<file path="src/rtl/operand_fetch_if.sv">
// Operand-fetch bundle: decode inputs, regfile read ports, EX/MEM/WB bypass sources, ID/EX outputs.
// Carries no state; timing is set by the operand_fetch stage that owns the slave side.
// stall flows back to the upstream producer on the same bundle (combinational).
interface operand_fetch_if #(
    parameter int WIDTH   = 64,
    parameter int REGBITS = 5
);
    // decoded instruction
    logic               in_valid;
    logic [REGBITS-1:0] in_rn;
    logic [REGBITS-1:0] in_rm;
    logic               in_use_rn;
    logic               in_use_rm;
    logic [REGBITS-1:0] in_rd;
    logic               in_reg_write;
    logic               in_mem_read;
    logic               flush;

    // register file read ports
    logic [REGBITS-1:0] rf_rr1;
    logic [REGBITS-1:0] rf_rr2;
    logic [WIDTH-1:0]   rf_rd1;
    logic [WIDTH-1:0]   rf_rd2;

    // EX stage status
    logic               ex_valid;
    logic               ex_reg_write;
    logic               ex_mem_read;
    logic [REGBITS-1:0] ex_rd;
    logic [WIDTH-1:0]   ex_result;

    // MEM stage status
    logic               mem_valid;
    logic               mem_reg_write;
    logic [REGBITS-1:0] mem_rd;
    logic [WIDTH-1:0]   mem_result;

    // WB stage (shared with the regfile write port)
    logic               wb_reg_write;
    logic [REGBITS-1:0] wb_rd;
    logic [WIDTH-1:0]   wb_data;

    // upstream hold request
    logic               stall;

    // ID/EX pipeline register
    logic               out_valid;
    logic               out_reg_write;
    logic               out_mem_read;
    logic [REGBITS-1:0] out_rd;
    logic [WIDTH-1:0]   out_a;
    logic [WIDTH-1:0]   out_b;

    // pipeline environment side (decode, regfile, later stages)
    modport master (
        output in_valid, in_rn, in_rm, in_use_rn, in_use_rm, in_rd,
               in_reg_write, in_mem_read, flush,
        output rf_rd1, rf_rd2,
        output ex_valid, ex_reg_write, ex_mem_read, ex_rd, ex_result,
        output mem_valid, mem_reg_write, mem_rd, mem_result,
        output wb_reg_write, wb_rd, wb_data,
        input  rf_rr1, rf_rr2, stall,
        input  out_valid, out_reg_write, out_mem_read, out_rd, out_a, out_b
    );

    // operand-fetch stage side
    modport slave (
        input  in_valid, in_rn, in_rm, in_use_rn, in_use_rm, in_rd,
               in_reg_write, in_mem_read, flush,
        input  rf_rd1, rf_rd2,
        input  ex_valid, ex_reg_write, ex_mem_read, ex_rd, ex_result,
        input  mem_valid, mem_reg_write, mem_rd, mem_result,
        input  wb_reg_write, wb_rd, wb_data,
        output rf_rr1, rf_rr2, stall,
        output out_valid, out_reg_write, out_mem_read, out_rd, out_a, out_b
    );
endinterface

</file>
<file path="src/rtl/operand_fetch.sv">
// Register-read stage: regfile addressing, EX/MEM/WB operand bypass, load-use hazard detection into ID/EX.
// Latency 1 cycle; a load-use hazard inserts exactly one bubble while stall holds the instruction upstream.
// Backpressure: combinational stall to upstream; downstream is never stalled. Optional stall_count via OPERAND_FETCH_STALL_CNT_EN.
module operand_fetch #(
    parameter int WIDTH    = 64,
    parameter int REGBITS  = 5,
    parameter int ZERO_REG = 31
) (
    input  logic clk,
    input  logic reset,
    operand_fetch_if.slave bus
`ifdef OPERAND_FETCH_STALL_CNT_EN
    ,
    output logic [31:0] stall_count
`endif
);

    localparam logic [REGBITS-1:0] ZERO_IDX = REGBITS'(ZERO_REG);

    logic             exFwdOk;
    logic             memFwdOk;
    logic             wbFwdOk;
    logic             loadInEx;
    logic             hazard;
    logic [WIDTH-1:0] opA;
    logic [WIDTH-1:0] opB;

    // Pick the youngest in-flight producer for one source; X31 always reads as zero.
    function automatic logic [WIDTH-1:0] resolveOperand(
        input logic [REGBITS-1:0] src,
        input logic [WIDTH-1:0]   rfData,
        input logic               exOk,
        input logic [REGBITS-1:0] exRd,
        input logic [WIDTH-1:0]   exResult,
        input logic               memOk,
        input logic [REGBITS-1:0] memRd,
        input logic [WIDTH-1:0]   memResult,
        input logic               wbOk,
        input logic [REGBITS-1:0] wbRd,
        input logic [WIDTH-1:0]   wbData
    );
        logic [WIDTH-1:0] result;
        result = rfData;
        if (src == ZERO_IDX) begin
            result = '0;
        end else if (exOk && (exRd == src)) begin
            result = exResult;
        end else if (memOk && (memRd == src)) begin
            result = memResult;
        end else if (wbOk && (wbRd == src)) begin
            // regfile write lands on the same edge, so its read port still shows the old value
            result = wbData;
        end
        return result;
    endfunction

    // Regfile addresses come straight from the decoded sources.
    assign bus.rf_rr1 = bus.in_rn;
    assign bus.rf_rr2 = bus.in_rm;

    // Bypass qualifiers: a load in EX has no data yet, so it is never a bypass source.
    always_comb begin
        exFwdOk  = bus.ex_valid & bus.ex_reg_write & ~bus.ex_mem_read;
        memFwdOk = bus.mem_valid & bus.mem_reg_write;
        wbFwdOk  = bus.wb_reg_write;
        loadInEx = bus.ex_valid & bus.ex_mem_read & bus.ex_reg_write & (bus.ex_rd != ZERO_IDX);
    end

    // Load-use hazard: a used source depends on a load still in EX.
    always_comb begin
        hazard = bus.in_valid & loadInEx &
                 ((bus.in_use_rn & (bus.ex_rd == bus.in_rn)) |
                  (bus.in_use_rm & (bus.ex_rd == bus.in_rm)));
    end

    // A flush discards the instruction anyway, so holding it upstream would be pointless.
    assign bus.stall = hazard & ~bus.flush & ~reset;

    // Resolve both operands every cycle, whether or not the source is used.
    always_comb begin
        opA = resolveOperand(bus.in_rn, bus.rf_rd1,
                             exFwdOk, bus.ex_rd, bus.ex_result,
                             memFwdOk, bus.mem_rd, bus.mem_result,
                             wbFwdOk, bus.wb_rd, bus.wb_data);
        opB = resolveOperand(bus.in_rm, bus.rf_rd2,
                             exFwdOk, bus.ex_rd, bus.ex_result,
                             memFwdOk, bus.mem_rd, bus.mem_result,
                             wbFwdOk, bus.wb_rd, bus.wb_data);
    end

    // ID/EX register: reset clears, flush/hazard load a bubble, otherwise capture the instruction.
    always_ff @(posedge clk) begin
        if (reset) begin
            bus.out_valid     <= 1'b0;
            bus.out_reg_write <= 1'b0;
            bus.out_mem_read  <= 1'b0;
            bus.out_rd        <= '0;
            bus.out_a         <= '0;
            bus.out_b         <= '0;
        end else if (bus.flush || hazard) begin
            bus.out_valid     <= 1'b0;
            bus.out_reg_write <= 1'b0;
            bus.out_mem_read  <= 1'b0;
            bus.out_rd        <= ZERO_IDX;
            bus.out_a         <= '0;
            bus.out_b         <= '0;
        end else begin
            bus.out_valid     <= bus.in_valid;
            bus.out_reg_write <= bus.in_valid & bus.in_reg_write;
            bus.out_mem_read  <= bus.in_valid & bus.in_mem_read;
            bus.out_rd        <= bus.in_rd;
            bus.out_a         <= opA;
            bus.out_b         <= opB;
        end
    end

`ifdef OPERAND_FETCH_STALL_CNT_EN
    // Free-running count of stall cycles; wraps naturally at 32 bits.
    always_ff @(posedge clk) begin
        if (reset) begin
            stall_count <= '0;
        end else if (bus.stall) begin
            stall_count <= stall_count + 32'd1;
        end
    end
`else
`endif

endmodule

</file>
<file path="src/flat_wrapper.sv">
// flat-port wrapper written by rule: the top's interface ports become plain ports
module operand_fetch_flat 
#(
    parameter int WIDTH    = 64,
    parameter int REGBITS  = 5,
    parameter int ZERO_REG = 31
)
  (clk, reset, bus_in_valid, bus_in_rn, bus_in_rm, bus_in_use_rn, bus_in_use_rm, bus_in_rd, bus_in_reg_write, bus_in_mem_read, bus_flush, bus_rf_rd1, bus_rf_rd2, bus_ex_valid, bus_ex_reg_write, bus_ex_mem_read, bus_ex_rd, bus_ex_result, bus_mem_valid, bus_mem_reg_write, bus_mem_rd, bus_mem_result, bus_wb_reg_write, bus_wb_rd, bus_wb_data, bus_rf_rr1, bus_rf_rr2, bus_stall, bus_out_valid, bus_out_reg_write, bus_out_mem_read, bus_out_rd, bus_out_a, bus_out_b);
  operand_fetch_if #(.WIDTH(WIDTH), .REGBITS(REGBITS)) bus_i ();
  input  logic clk;
  input  logic reset;
  input wire logic [$bits(bus_i.in_valid)-1:0] bus_in_valid;
  input wire logic [$bits(bus_i.in_rn)-1:0] bus_in_rn;
  input wire logic [$bits(bus_i.in_rm)-1:0] bus_in_rm;
  input wire logic [$bits(bus_i.in_use_rn)-1:0] bus_in_use_rn;
  input wire logic [$bits(bus_i.in_use_rm)-1:0] bus_in_use_rm;
  input wire logic [$bits(bus_i.in_rd)-1:0] bus_in_rd;
  input wire logic [$bits(bus_i.in_reg_write)-1:0] bus_in_reg_write;
  input wire logic [$bits(bus_i.in_mem_read)-1:0] bus_in_mem_read;
  input wire logic [$bits(bus_i.flush)-1:0] bus_flush;
  input wire logic [$bits(bus_i.rf_rd1)-1:0] bus_rf_rd1;
  input wire logic [$bits(bus_i.rf_rd2)-1:0] bus_rf_rd2;
  input wire logic [$bits(bus_i.ex_valid)-1:0] bus_ex_valid;
  input wire logic [$bits(bus_i.ex_reg_write)-1:0] bus_ex_reg_write;
  input wire logic [$bits(bus_i.ex_mem_read)-1:0] bus_ex_mem_read;
  input wire logic [$bits(bus_i.ex_rd)-1:0] bus_ex_rd;
  input wire logic [$bits(bus_i.ex_result)-1:0] bus_ex_result;
  input wire logic [$bits(bus_i.mem_valid)-1:0] bus_mem_valid;
  input wire logic [$bits(bus_i.mem_reg_write)-1:0] bus_mem_reg_write;
  input wire logic [$bits(bus_i.mem_rd)-1:0] bus_mem_rd;
  input wire logic [$bits(bus_i.mem_result)-1:0] bus_mem_result;
  input wire logic [$bits(bus_i.wb_reg_write)-1:0] bus_wb_reg_write;
  input wire logic [$bits(bus_i.wb_rd)-1:0] bus_wb_rd;
  input wire logic [$bits(bus_i.wb_data)-1:0] bus_wb_data;
  output wire logic [$bits(bus_i.rf_rr1)-1:0] bus_rf_rr1;
  output wire logic [$bits(bus_i.rf_rr2)-1:0] bus_rf_rr2;
  output wire logic [$bits(bus_i.stall)-1:0] bus_stall;
  output wire logic [$bits(bus_i.out_valid)-1:0] bus_out_valid;
  output wire logic [$bits(bus_i.out_reg_write)-1:0] bus_out_reg_write;
  output wire logic [$bits(bus_i.out_mem_read)-1:0] bus_out_mem_read;
  output wire logic [$bits(bus_i.out_rd)-1:0] bus_out_rd;
  output wire logic [$bits(bus_i.out_a)-1:0] bus_out_a;
  output wire logic [$bits(bus_i.out_b)-1:0] bus_out_b;
  assign bus_i.in_valid = bus_in_valid;
  assign bus_i.in_rn = bus_in_rn;
  assign bus_i.in_rm = bus_in_rm;
  assign bus_i.in_use_rn = bus_in_use_rn;
  assign bus_i.in_use_rm = bus_in_use_rm;
  assign bus_i.in_rd = bus_in_rd;
  assign bus_i.in_reg_write = bus_in_reg_write;
  assign bus_i.in_mem_read = bus_in_mem_read;
  assign bus_i.flush = bus_flush;
  assign bus_i.rf_rd1 = bus_rf_rd1;
  assign bus_i.rf_rd2 = bus_rf_rd2;
  assign bus_i.ex_valid = bus_ex_valid;
  assign bus_i.ex_reg_write = bus_ex_reg_write;
  assign bus_i.ex_mem_read = bus_ex_mem_read;
  assign bus_i.ex_rd = bus_ex_rd;
  assign bus_i.ex_result = bus_ex_result;
  assign bus_i.mem_valid = bus_mem_valid;
  assign bus_i.mem_reg_write = bus_mem_reg_write;
  assign bus_i.mem_rd = bus_mem_rd;
  assign bus_i.mem_result = bus_mem_result;
  assign bus_i.wb_reg_write = bus_wb_reg_write;
  assign bus_i.wb_rd = bus_wb_rd;
  assign bus_i.wb_data = bus_wb_data;
  assign bus_rf_rr1 = bus_i.rf_rr1;
  assign bus_rf_rr2 = bus_i.rf_rr2;
  assign bus_stall = bus_i.stall;
  assign bus_out_valid = bus_i.out_valid;
  assign bus_out_reg_write = bus_i.out_reg_write;
  assign bus_out_mem_read = bus_i.out_mem_read;
  assign bus_out_rd = bus_i.out_rd;
  assign bus_out_a = bus_i.out_a;
  assign bus_out_b = bus_i.out_b;
  operand_fetch #(.WIDTH(WIDTH), .REGBITS(REGBITS), .ZERO_REG(ZERO_REG)) u_core (.clk(clk), .reset(reset), .bus(bus_i));
endmodule
</file>
<file path="config.mk">
export PLATFORM = asap7
export DESIGN_NAME = operand_fetch_flat
export DESIGN_NICKNAME = d
export VERILOG_FILES = /design/src/rtl/operand_fetch_if.sv /design/src/rtl/operand_fetch.sv /design/src/flat_wrapper.sv
export SDC_FILE = /design/constraint.sdc
export NUM_CORES = 1
export LEC_CHECK = 0
export ABC_AREA = 1
export BUFFER_PORTS_ARGS = -buffer_cell BUFx2_ASAP7_75t_R
export CORE_ASPECT_RATIO = 1.25
export CORE_MARGIN = 1
export CORE_UTILIZATION = 46
export CORNER = BC
export CTS_CLUSTER_DIAMETER = 8
export DETAILED_ROUTE_END_ITERATION = 10
export PLACE_DENSITY_LB_ADDON = 0.08
export SETUP_SLACK_MARGIN = 20.0
export SYNTH_ARGS = -nofsm -noshare
export SYNTH_HDL_FRONTEND = slang
export SYNTH_SLANG_ARGS = --single-unit
</file>
<file path="constraint.sdc">
# times in ps, capacitances in fF
create_clock -name clk -period 180 [get_ports clk]
set_clock_uncertainty 5 [all_clocks]
set_input_delay 0 -clock clk [delete_from_list [all_inputs] [get_ports clk]]
set_output_delay 0 -clock clk [all_outputs]
set_load 2 [all_outputs]
</file>
## Word level (Yosys, flattened, before mapping)

Cells that the tools add are included.

| word-level totals | value |
|---|---|
| register bits after elaboration | 136 |
| input port bits | 364 |
| output and inout bits | 147 |

| cells by class | value |
|---|---|
| equal/unequal tests | 9 |
| mux-type cells | 7 |
| bitwise operators | 18 |
| reductions and logical operators | 10 |

Operator list:

| cell | number |
|---|---|
| $mux 64 | 6 |
| $eq 5x5->1 | 6 |
| $and 1x1->1 | 14 |
| $eq 5x5->1 const B | 2 |
| $logic_and 1x1->1 | 6 |
| $reduce_or 3->1 | 2 |
| $mux 5 | 1 |
| $ne 5x5->1 const B | 1 |
| $not 1->1 | 3 |
| $reduce_or 2->1 | 1 |
| $logic_or 1x1->1 | 1 |
| $or 1x1->1 | 1 |

## Longest topological paths before layout

Gate-level depths: netlist of run 1.

| logic depth | value |
|---|---|
| word-level depth | 7 |
| depth in mapped cells | 9 |

## Least setup slack after synthesis of run 1

No wires, ideal clock.

| timing path | value |
|---|---|
| path kind | input port to flip-flop |
| start point | in bus_in_rn[3] |
| end point | reg u_core.bus.out_a[10] (netlist name) |
| setup time | 15.1 ps |
| arrival time | 155.5 ps |
| data required time | 159.9 ps |
| slack | 4.4 ps |
| stages on the path | 7 |
| buffers on the path | 1 |
| cell sequence | XNOR2x2 NAND3x2 NOR3x1 OAI21x1 NAND3x2 BUFx12f AOI21x1 |

| on the way | value |
|---|---|
| cells in the longest elaborated chain, start to end | 6 |
| elaborated cells between the ends (all ways) | 15 |

RTL lines:

| element | RTL line | text |
|---|---|---|
| from (decl) | flat_wrapper.sv:13 | `input wire logic [$bits(bus_i.in_rn)-1:0] bus_in_rn;` |
| $eq 5x5->1 | operand_fetch.sv:46, operand_fetch.sv:72 |  |
| $and 1x1->1 | operand_fetch.sv:72 | `((bus.in_use_rn & (bus.ex_rd == bus.in_rn)) \|` |
| $or 1x1->1 | operand_fetch.sv:72 |  |
| $and 1x1->1 | operand_fetch.sv:71 | `hazard = bus.in_valid & loadInEx &` |
| $logic_or 1x1->1 | operand_fetch.sv:100 | `end else if (bus.flush \|\| hazard) begin` |
| $reduce_or 3->1 (no line) | -- |  |

Parallel ways exist; a longest one is shown, timed or not.
A chain may end at the register's enable or synchronous reset.

## Worst setup path after layout of run 1

| timing path | value |
|---|---|
| start point | in bus_in_rn[0] |
| end point | reg u_core.bus.out_a[16] (netlist name) |

| on the way | value |
|---|---|
| cells in the longest elaborated chain, start to end | 6 |
| elaborated cells between the ends (all ways) | 15 |

RTL lines:

| element | RTL line |
|---|---|
| $eq 5x5->1 | operand_fetch.sv:46, operand_fetch.sv:72 |
| $and 1x1->1 | operand_fetch.sv:72 |
| $or 1x1->1 | operand_fetch.sv:72 |
| $and 1x1->1 | operand_fetch.sv:71 |
| $logic_or 1x1->1 | operand_fetch.sv:100 |
| $reduce_or 3->1 (no line) | -- |

Parallel ways exist; a longest one is shown, timed or not.

==> impl_metrics.py, run 1 <==
metrics = {
    "run_status": {
        "status": "finished with violations",
        "violations": "hold timing",
    },
    "setup_path": {
        "crit_family": "buffers and inverters",
        "path_common_cell": "BUFx2",
        "critPathSlowestCell": "BUFx3",
        "crit_fanout": 11,
        "crit_path_start_kind": "input port",
        "criticalPathCategory": "in2reg",
        "crit_path_max_incr_delay_ps": 30,
        "critPathBufInv": 6,
        "cp_cell_sequence": "BUFx2 > XOR2x2 > NOR2x1 > BUFx6f > NAND3x2 > BUFx3 > NAND2x1 > BUFx2 > AOI21x1 > BUFx2 > OAI21x1 > AOI21x1 > BUFx2",
        "crit_arrival_ps": 206,
        "end_kind": "flop",
        "required_ps": 228,
    },
    "placed_design": {
        "gp_congestion": 0.584,
        "placedInstanceArea_um2": 203,
        "dpl.hpwl_um": 4020,
        "portBuffers": 510,
    },
    "routing": {
        "drc": 0,
        "first_pass_iters": 4,
        "routedWlPerCell_um": 2.08,
        "vias_per_cell": 6.26,
        "finalWirelength_um": 6240,
        "vias": 18700,
        "first_iter_violations": 231,
        "ant_nets": 0,
    },
    "clock_tree": {
        "cts_tree": "done",
        "cts-root-to-sink-buffers": 2,
        "path_clk_slew_ps": 12,
        "htreeDepth": 4,
        "root_buffer": "BUFx4",
        "cts_buffers": 17,
        "clkSinkCount": 136,
    },
    "sta": {
        "tightest_slew_ps": 72.8,
        "fin_crit_ps": 159,
        "setup_viol": 0,
        "drv_slew": 0,
        "relSlewSlack_pct": 77.3,
        "hold_viol": 125,
        "grt_setup_unrepaired": "no",
        "holdWs_ps": -34.8,
        "fmax_mhz": 6300,
        "layout_worst_path_cycle_share_pct": 88.2,
    },
    "floorplan": {
        "die-width_um": 18.5,
        "fp.dieH_um": 22.6,
        "die_area_um2": 419,
        "start_util_pct": 46.4,
        "rows": 76,
        "io_pins": 511,
        "core-area_um2": 338,
    },
    "synthesis": {
        "synth_area_um2": 157,
        "synth_common_cells": "NAND2x1, AOI21x1, INVx1",
        "synth_top_area_share_pct": 25.3,
        "netlist_instances": 1369,
        "syn-num-nets": 1733,
        "ys_types": 20,
        "synth.largest_area_cell": "DFFHQNx1",
        "ys_ff_latch": 136,
        "synth_area_leaders": "DFFHQNx1, NAND2x1, AOI21x1",
        "yosysMostFrequentCell": "NAND2x1",
        "ys_seq_area_share_pct": 25.3,
        "ys.flop_type": "DFFHQNx1",
        "synthArstFlopShare_pct": 0,
        "synth_area_per_cell_um2": 0.115,
        "yosys_warnings": 1,
    },
    "global_route": {
        "grt_max_degree": 34,
        "grt_overflow": 0,
        "grt_util_m4_pct": 6.48,
        "grt_pass1_wl_um": 7960,
        "use_m2_pct": 30.0,
        "grt_pass1_vias": 15900,
        "grtUsageTotal_pct": 15.1,
        "grt-busiest-layer": "M3",
        "use_m3_pct": 31.3,
    },
    "pwr": {
        "switchingPower_mw": 1.13,
        "seqPwrFrac_pct": 29.1,
        "internal_power_mw": 3.05,
        "ir_worst_vdd_mv": 8.81,
        "power_frac_comb_pct": 30.2,
        "power_frac_clock_pct": 40.7,
        "switching_share_pct": 27.0,
        "powerDensity_nw_per_um2": 15100,
        "p_leak_nw": 190,
    },
    "cells_and_area": {
        "n_antenna_cell": 0,
        "drive_above_1_share_pct": 61.6,
        "nNetsFinal": 3195,
        "area_growth_pct": 77.0,
        "final_cell_area_um2": 278,
    },
    "hold_path": {
        "hold_class": "in2reg",
    },
    "run": {
        "cap_viol_max_count": 0,
    },
}
## timing repair
item | in CTS | in global routing
setup buffers | 1 | 0
hold buffers | 417 | 501
hold endpoints to repair | 136 | 136
resized for setup | 0 | 0
setup endpoints to repair | 1 | 0
## cells by family after synthesis
logic type	synth area share (%)
xor+xnor	2.97
buf+inv	10.5
flops	25.3
compound gates	29.2
simple gates	32.1
## metrics by stage
stage	setup TNS (ps)	std cells	worst slack [ps]	total power, mW	utilization, %
finish	0	2996	21.3	4.18	82.1
CTS	0	2495	29.3	3.92	71.3
global placement	-538	2045	-9.07	2.09	60.1
detailed placement	-684	2045	-11.0	2.09	60.1
global route	0	2996	18.3	4.26	82.1
floorplan	0	1369	12.2	1.72	-
## state kept, by name, indices dropped and copies added, names as in the netlist
| signal | flops |
|---|---|
| u_core.bus.out_a | 64 |
| u_core.bus.out_valid | 1 |
| u_core.bus.out_reg_write | 1 |
| u_core.bus.out_b | 64 |
| u_core.bus.out_mem_read | 1 |
| u_core.bus.out_rd | 5 |
## path summary, 6_finish.rpt
check | slack (ps) | to | cells after the start | startpoint
worst max-delay path | 21 | u_core.bus.out_a[16]$_SDFF_PP0_ | 13 | bus_in_rn[0]
worst min-delay path | -35 | u_core.bus.out_b[21]$_SDFF_PP0_ | 5 | bus_rf_rd2[21]
## metal layers
metal	vias to the layer above	wire length, um
M2	9559	1810
M6	0	0
M4	332	881
M1	7198	-
M5	2	338
M7	-	0
M3	1656	3220
## power by group through the flow
stage,sequential [mW],combinational [mW],clock (mW)
2_1_floorplan,1.25,0.476,0
3_3_place_gp,1.25,0.841,0
3_5_place_dp,1.25,0.843,0
4_1_cts,1.22,1.00,1.70
5_1_grt,1.22,1.31,1.74
6_report,1.22,1.26,1.70
## placed cells by master, fill, tap and decap left out, types with 6 or more instances in the layout
cell type,count
AND2x2,131
INVx1,150
NAND2x1,390
BUFx2,1429
NAND3x2,6
AOI21x1,261
BUFx6f,57
OAI21x1,131
DFFHQNx1,136
XOR2x2,18
BUFx3,58
NOR2x1,15
BUFx10,16
XNOR2x2,11
BUFx24,8
## area by class of cell
class | count | area [um2]
multi-input cells | 980 | 101
repair buffers | 1544 | 118
well taps | 152 | 4.43
flip-flops and latches | 136 | 39.7
fillers | 1363 | 60.4
clock inverters | 5 | 0.510
clock buffers | 27 | 6.97
inverters | 152 | 6.68
Note: power is estimated with default switching activity, not from simulation.
==> inputs of run 2 (changes only) <==
==> constraint.sdc (replaced) <==
# times in ps, capacitances in fF
create_clock -name clk -period 180 [get_ports clk]
set_clock_uncertainty 5 [all_clocks]
set_input_delay 27 -clock clk [delete_from_list [all_inputs] [get_ports clk]]
set_output_delay 27 -clock clk [all_outputs]
set_load 2 [all_outputs]
==> run 2 against run 1 <==
Net effect:
- the flow finishes with violations (setup timing)
- hold slack better by 36 ps
- first-iteration DRC count decreased by 35%
- via count is 4.9% lower
- power is 4.2% lower
- setup slack lost 32 ps
- critical path depth decreased by 4
- critical path type is now in2out
- largest power group unchanged
==> impl_metrics.py, run 2 (synthesis results as in run 1) <==
metrics = {
    "setup_path": {
        "critical_path_cell_count": 9,
        "end_kind": "primary output",
        "crit_fanout": 2,
        "crit_path_max_incr_delay_ps": 28,
        "required_ps": 148,
        "critPathBufInv": 4,
        "crit_arrival_ps": 159,
        "crit_family": "buffers and inverters",
        "path_common_cell": "BUFx3",
        "criticalPathCategory": "in2out",
        "crit_path_start_kind": "input port",
        "critPathSlowestCell": "XNOR2x2",
        "cp_cell_sequence": "BUFx12f > XNOR2x2 > NAND3x2 > NOR3x1 > OAI21x1 > BUFx3 > INVx2 > AND2x2 > BUFx3",
    },
    "cells_and_area": {
        "top_regs": "u_core.bus.out_a: 64 flops, u_core.bus.out_b: 64 flops, u_core.bus.out_rd: 5 flops",
        "final_cell_mix": "BUFx2, NAND2x1, AOI21x1",
        "nNetsFinal": 2983,
        "layout_commonest_cell": "BUFx2",
        "drive_above_1_share_pct": 59.6,
        "n_antenna_cell": 0,
        "area_growth_pct": 74.5,
    },
    "routing": {
        "routedWlPerCell_um": 2.21,
        "first_iter_violations": 149,
        "finalWirelength_um": 6160,
        "first_pass_iters": 4,
        "drc": 0,
        "ant_nets": 0,
        "vias_per_cell": 6.40,
        "vias": 17800,
    },
    "floorplan": {
        "core-area_um2": 338,
        "rows": 76,
        "die-width_um": 18.5,
        "start_util_pct": 46.4,
        "die_area_um2": 419,
        "fp.dieH_um": 22.6,
        "io_pins": 511,
    },
    "hold_path": {
        "hp-start": "bus_rf_rd2[39]",
        "hold_depth": 6,
        "hold_class": "in2reg",
        "worstHoldEndpoint": "u_core.bus.out_b[39]$_SDFF_PP0_",
    },
    "sta": {
        "layout_worst_path_cycle_share_pct": 106,
        "drv_slew": 0,
        "fin_crit_ps": 191,
        "relSlewSlack_pct": 81.2,
        "setup_viol": 6,
        "grt_setup_unrepaired": "yes",
        "fmax_mhz": 5240,
        "hold_viol": 0,
        "post-route-worst-setup-slack_ps": -11.0,
        "tightest_slew_ps": 60.1,
        "holdWs_ps": 1.57,
    },
    "run": {
        "cap_viol_max_count": 0,
    },
    "pwr": {
        "p_leak_nw": 201,
        "power_frac_clock_pct": 39.0,
        "power_frac_comb_pct": 30.7,
        "seqPwrFrac_pct": 30.3,
        "switching_share_pct": 27.8,
        "internal_power_mw": 2.89,
        "powerDensity_nw_per_um2": 14600,
        "ir_worst_vdd_mv": 8.96,
        "switchingPower_mw": 1.12,
    },
    "clock_tree": {
        "cts-root-to-sink-buffers": 2,
        "clkSinkCount": 136,
        "cts_buffers": 17,
        "root_buffer": "BUFx4",
        "path_clk_slew_ps": 15,
        "htreeDepth": 4,
        "cts_tree": "done",
    },
    "placed_design": {
        "gp_congestion": 0.588,
        "dpl_worst_slack_ps": -38.7,
        "portBuffers": 510,
        "dpl.hpwl_um": 4040,
    },
    "run_status": {
        "violations": "setup timing",
        "status": "finished with violations",
    },
    "global_route": {
        "grt_pass1_wl_um": 8070,
        "grt_overflow": 0,
        "grt_max_degree": 25,
        "grt_pass1_vias": 16100,
        "grtUsageTotal_pct": 15.3,
    },
}
-- run 2: timing repair --
action                                 CTS  global route
gates cloned                             0            12
setup buffers                            6            32
gates resized for setup                 48           264
pin swaps                               14            78
hold buffers                           419           233
endpoints found under the hold margin  136           111
setup endpoints to repair               10           176
-- run 2: how the worst max path moves through the flow --
stage | startpoint | to | slack (ps)
floorplan | bus_in_rn[3] | u_core.bus.out_a[10]$_SDFF_PP0_ | -15
global placement | bus_in_rn[3] | bus_stall | -38
global route | bus_in_rm[2] | bus_stall | -13
finish | bus_in_rn[2] | bus_stall | -11
detailed placement | bus_in_rn[3] | u_core.bus.out_b[36]$_SDFF_PP0_ | -39
CTS | bus_ex_rd[4] | bus_stall | -8
-- run 2: layout make-up --
cell class	count	area [um2]
flip-flops and latches	136	39.7
repair buffers	1329	112
repair inverters	1	0.0875
clock inverters	7	0.860
fillers	1438	64.4
multi-input cells	982	103
well taps	152	4.43
clock buffers	25	6.14
inverters	152	6.78
-- run 2: routing by layer --
layer,GRT usage [%],routed length [um],share of wire (%),vias up
M1,-,-,-,6777
M6,0,0,0,0
M2,30.7,1900,31,9228
M4,5.84,790,13,330
M7,0,0,0,-
M5,5.93,341,5.5,0
M3,32.0,3130,51,1488
-- run 2: per-stage QoR --
step | TNS [ps] | power [mW] | area [um2] | std cells | utilization [%]
floorplan | -1744 | 1.72 | 157 | 1369 | -
global placement | -4425 | 2.08 | 203 | 2050 | 60.2
detailed placement | -4635 | 2.08 | 203 | 2050 | 60.2
CTS | -8.44 | 3.81 | 243 | 2507 | 71.9
global route | -12.9 | 4.09 | 274 | 2784 | 80.9
finish | -17.5 | 4.01 | 274 | 2784 | 80.9
-- run 2: worst min-delay path, stage by stage --
cell and delay, ps:
BUFx2 11, BUFx2 13, NAND2x1 9, AOI21x1 9, OAI21x1 10, AOI21x1 6
-- run 2: power groups by stage --
stage	Clock, mW	Combinational (mW)	Sequential, mW
after floorplan	0	0.476	1.25
after global placement	0	0.832	1.25
after detailed placement	0	0.835	1.25
after CTS	1.56	1.03	1.22
after global routing	1.60	1.27	1.22
final	1.56	1.23	1.22
==> inputs of run 3 (changes only) <==
--- a/config.mk
+++ b/config.mk
@@ -7,6 +7,7 @@
 export LEC_CHECK = 0
 export ABC_AREA = 1
 export BUFFER_PORTS_ARGS = -buffer_cell BUFx2_ASAP7_75t_R
+export CAP_MARGIN = 20
 export CORE_ASPECT_RATIO = 1.25
 export CORE_MARGIN = 1
 export CORE_UTILIZATION = 46
==> constraint.sdc (replaced) <==
# times in ps, capacitances in fF
create_clock -name clk -period 180 [get_ports clk]
set_clock_uncertainty 5 [all_clocks]
set_input_delay 18 -clock clk [delete_from_list [all_inputs] [get_ports clk]]
set_output_delay 18 -clock clk [all_outputs]
set_load 2 [all_outputs]
==> run 3 against run 2 <==
Net effect:
- the flow now finishes without violations
- largest power group unchanged
- setup slack improved by 16 ps
- global-route usage fell by 0.28 points
- via count rose by 6.2%
- fmax rose by 8.9%
- largest cell class unchanged
==> impl_metrics.py, run 3 (synthesis results as in run 1) <==
metrics = {
    "sta": {
        "grt_setup_unrepaired": "yes",
        "drv_slew": 0,
        "relSlewSlack_pct": 80.3,
        "layout_worst_path_cycle_share_pct": 97.4,
        "fmax_mhz": 5700,
        "fin_setup_tns_ps": 0,
        "holdWs_ps": 1.58,
        "fin_crit_ps": 175,
        "hold_viol": 0,
        "tightest_slew_ps": 62.9,
        "setup_viol": 0,
    },
    "routing": {
        "first_pass_iters": 4,
        "first_iter_violations": 227,
        "drc": 0,
        "wl_m2_um": 1840,
        "vias_per_cell": 6.35,
        "wl_m4_um": 869,
        "top_layer": "M7",
        "ant_nets": 0,
        "finalWirelength_um": 6410,
        "routedWlPerCell_um": 2.15,
        "wl_m3_um": 3320,
        "vias": 18900,
    },
    "floorplan": {
        "io_pins": 511,
        "start_util_pct": 46.4,
        "die_area_um2": 419,
        "rows": 76,
        "die-width_um": 18.5,
        "core-area_um2": 338,
        "fp.dieH_um": 22.6,
    },
    "clock_tree": {
        "cts-root-to-sink-buffers": 2,
        "htreeDepth": 4,
        "root_buffer": "BUFx4",
        "cts_buffers": 17,
        "path_clk_slew_ps": 12,
        "clkSinkCount": 136,
        "cts_tree": "done",
    },
    "cells_and_area": {
        "n_antenna_cell": 0,
        "final_cell_area_um2": 278,
        "fillers": 1395,
        "drive_above_1_share_pct": 61.5,
        "final_cell_mix": "BUFx2, NAND2x1, AOI21x1",
        "area_growth_pct": 77.2,
        "nNetsFinal": 3180,
        "layout_commonest_cell": "BUFx2",
        "top_regs": "u_core.bus.out_a: 64 flops, u_core.bus.out_b: 64 flops, u_core.bus.out_rd: 5 flops",
        "fin_cells": 2981,
    },
    "global_route": {
        "grt_pass1_vias": 15900,
        "grt_overflow": 0,
        "grt_max_degree": 34,
        "grt_pass1_wl_um": 7930,
        "grtUsageTotal_pct": 15.0,
    },
    "pwr": {
        "power_frac_comb_pct": 32.2,
        "p_leak_nw": 191,
        "switching_share_pct": 28.2,
        "powerDensity_nw_per_um2": 14300,
        "internal_power_mw": 2.86,
        "power_frac_clock_pct": 37.3,
        "seqPwrFrac_pct": 30.5,
        "ir_worst_vdd_mv": 9.03,
        "switchingPower_mw": 1.13,
        "total_power_mw": 3.98,
    },
    "setup_path": {
        "crit_fanout": 5,
        "crit_path_start_kind": "input port",
        "required_ps": 157,
        "end_kind": "primary output",
        "criticalPathCategory": "in2out",
        "crit_arrival_ps": 152,
    },
    "hold_path": {
        "hp-start": "bus_mem_result[44]",
        "worstHoldEndpoint": "u_core.bus.out_a[44]$_SDFF_PP0_",
        "hold_depth": 6,
        "hold_class": "in2reg",
    },
    "placed_design": {
        "gp_congestion": 0.589,
        "dpl.hpwl_um": 4030,
        "placedInstanceArea_um2": 202,
        "post-place-cells": 2032,
        "portBuffers": 510,
    },
    "run": {
        "cap_viol_max_count": 0,
    },
    "run_status": {
        "status": "finished clean",
    },
}
## run 3: power groups by stage
stage	logic (mW)	registers [mW]	clock network, mW
2_1_floorplan	0.476	1.25	0
3_3_place_gp	0.829	1.25	0
3_5_place_dp	0.832	1.25	0
4_1_cts	1.00	1.22	1.49
5_1_grt	1.32	1.22	1.52
6_report	1.28	1.22	1.49
## run 3: cell type report
| class | count | area, um2 | share of cell area (%) |
|---|---|---|---|
| well taps | 152 | 4.43 | 1.60 |
| inverters | 152 | 6.72 | 2.42 |
| clock buffers | 25 | 5.73 | 2.06 |
| flip-flops and latches | 136 | 39.7 | 14.3 |
| repair buffers | 1529 | 119 | 42.9 |
| multi-input cells | 980 | 101 | 36.5 |
| clock inverters | 7 | 0.729 | 0.262 |
## run 3: worst max-delay path, stage by stage
cell     delay, ps
BUFx3           13
XNOR2x2         29
NAND2x2         12
NOR3x1          11
OAI21x1         14
BUFx3           17
INVx2            6
AND2x2          15
BUFx3           14
## run 3: worst max path at each step
| stage | depth (start not counted) | from | end | slack [ps] |
|---|---|---|---|---|
| 4_1_cts | 9 | bus_ex_rd[2] | bus_stall | 12 |
| 5_1_grt | 9 | bus_ex_rd[3] | bus_stall | 2 |
| 3_5_place_dp | 9 | bus_in_rn[1] | u_core.bus.out_a[37]$_SDFF_PP0_ | -31 |
| 2_1_floorplan | 7 | bus_in_rn[3] | u_core.bus.out_a[10]$_SDFF_PP0_ | -6 |
| 3_3_place_gp | 9 | bus_in_rn[1] | u_core.bus.out_a[37]$_SDFF_PP0_ | -30 |
| 6_report | 9 | bus_in_rn[0] | bus_stall | 5 |
## run 3: timing repair
action	4_1_cts	5_1_grt
cloned	0	2
gates resized for setup	36	20
setup buffers	8	16
endpoints found under the setup margin	1	12
pin swaps	15	13
hold buffers	416	475
endpoints found under the hold margin	136	129
## run 3: stage by stage
stage | setup WS [ps] | util, %
floorplan | -5.79 | -
global placement | -29.9 | 59.7
detailed placement | -30.8 | 59.7
CTS | 11.8 | 71.1
global route | 1.50 | 82.2
finish | 4.64 | 82.2
## run 3: layer usage
| layer | track usage [%] | vias up |
|---|---|---|
| M3 | 31.4 | 1739 |
| M1 | - | 7168 |
| M6 | 0 | 4 |
| M4 | 6.14 | 369 |
| M7 | 0.135 | - |
| M5 | 5.80 | 6 |
| M2 | 29.6 | 9646 |
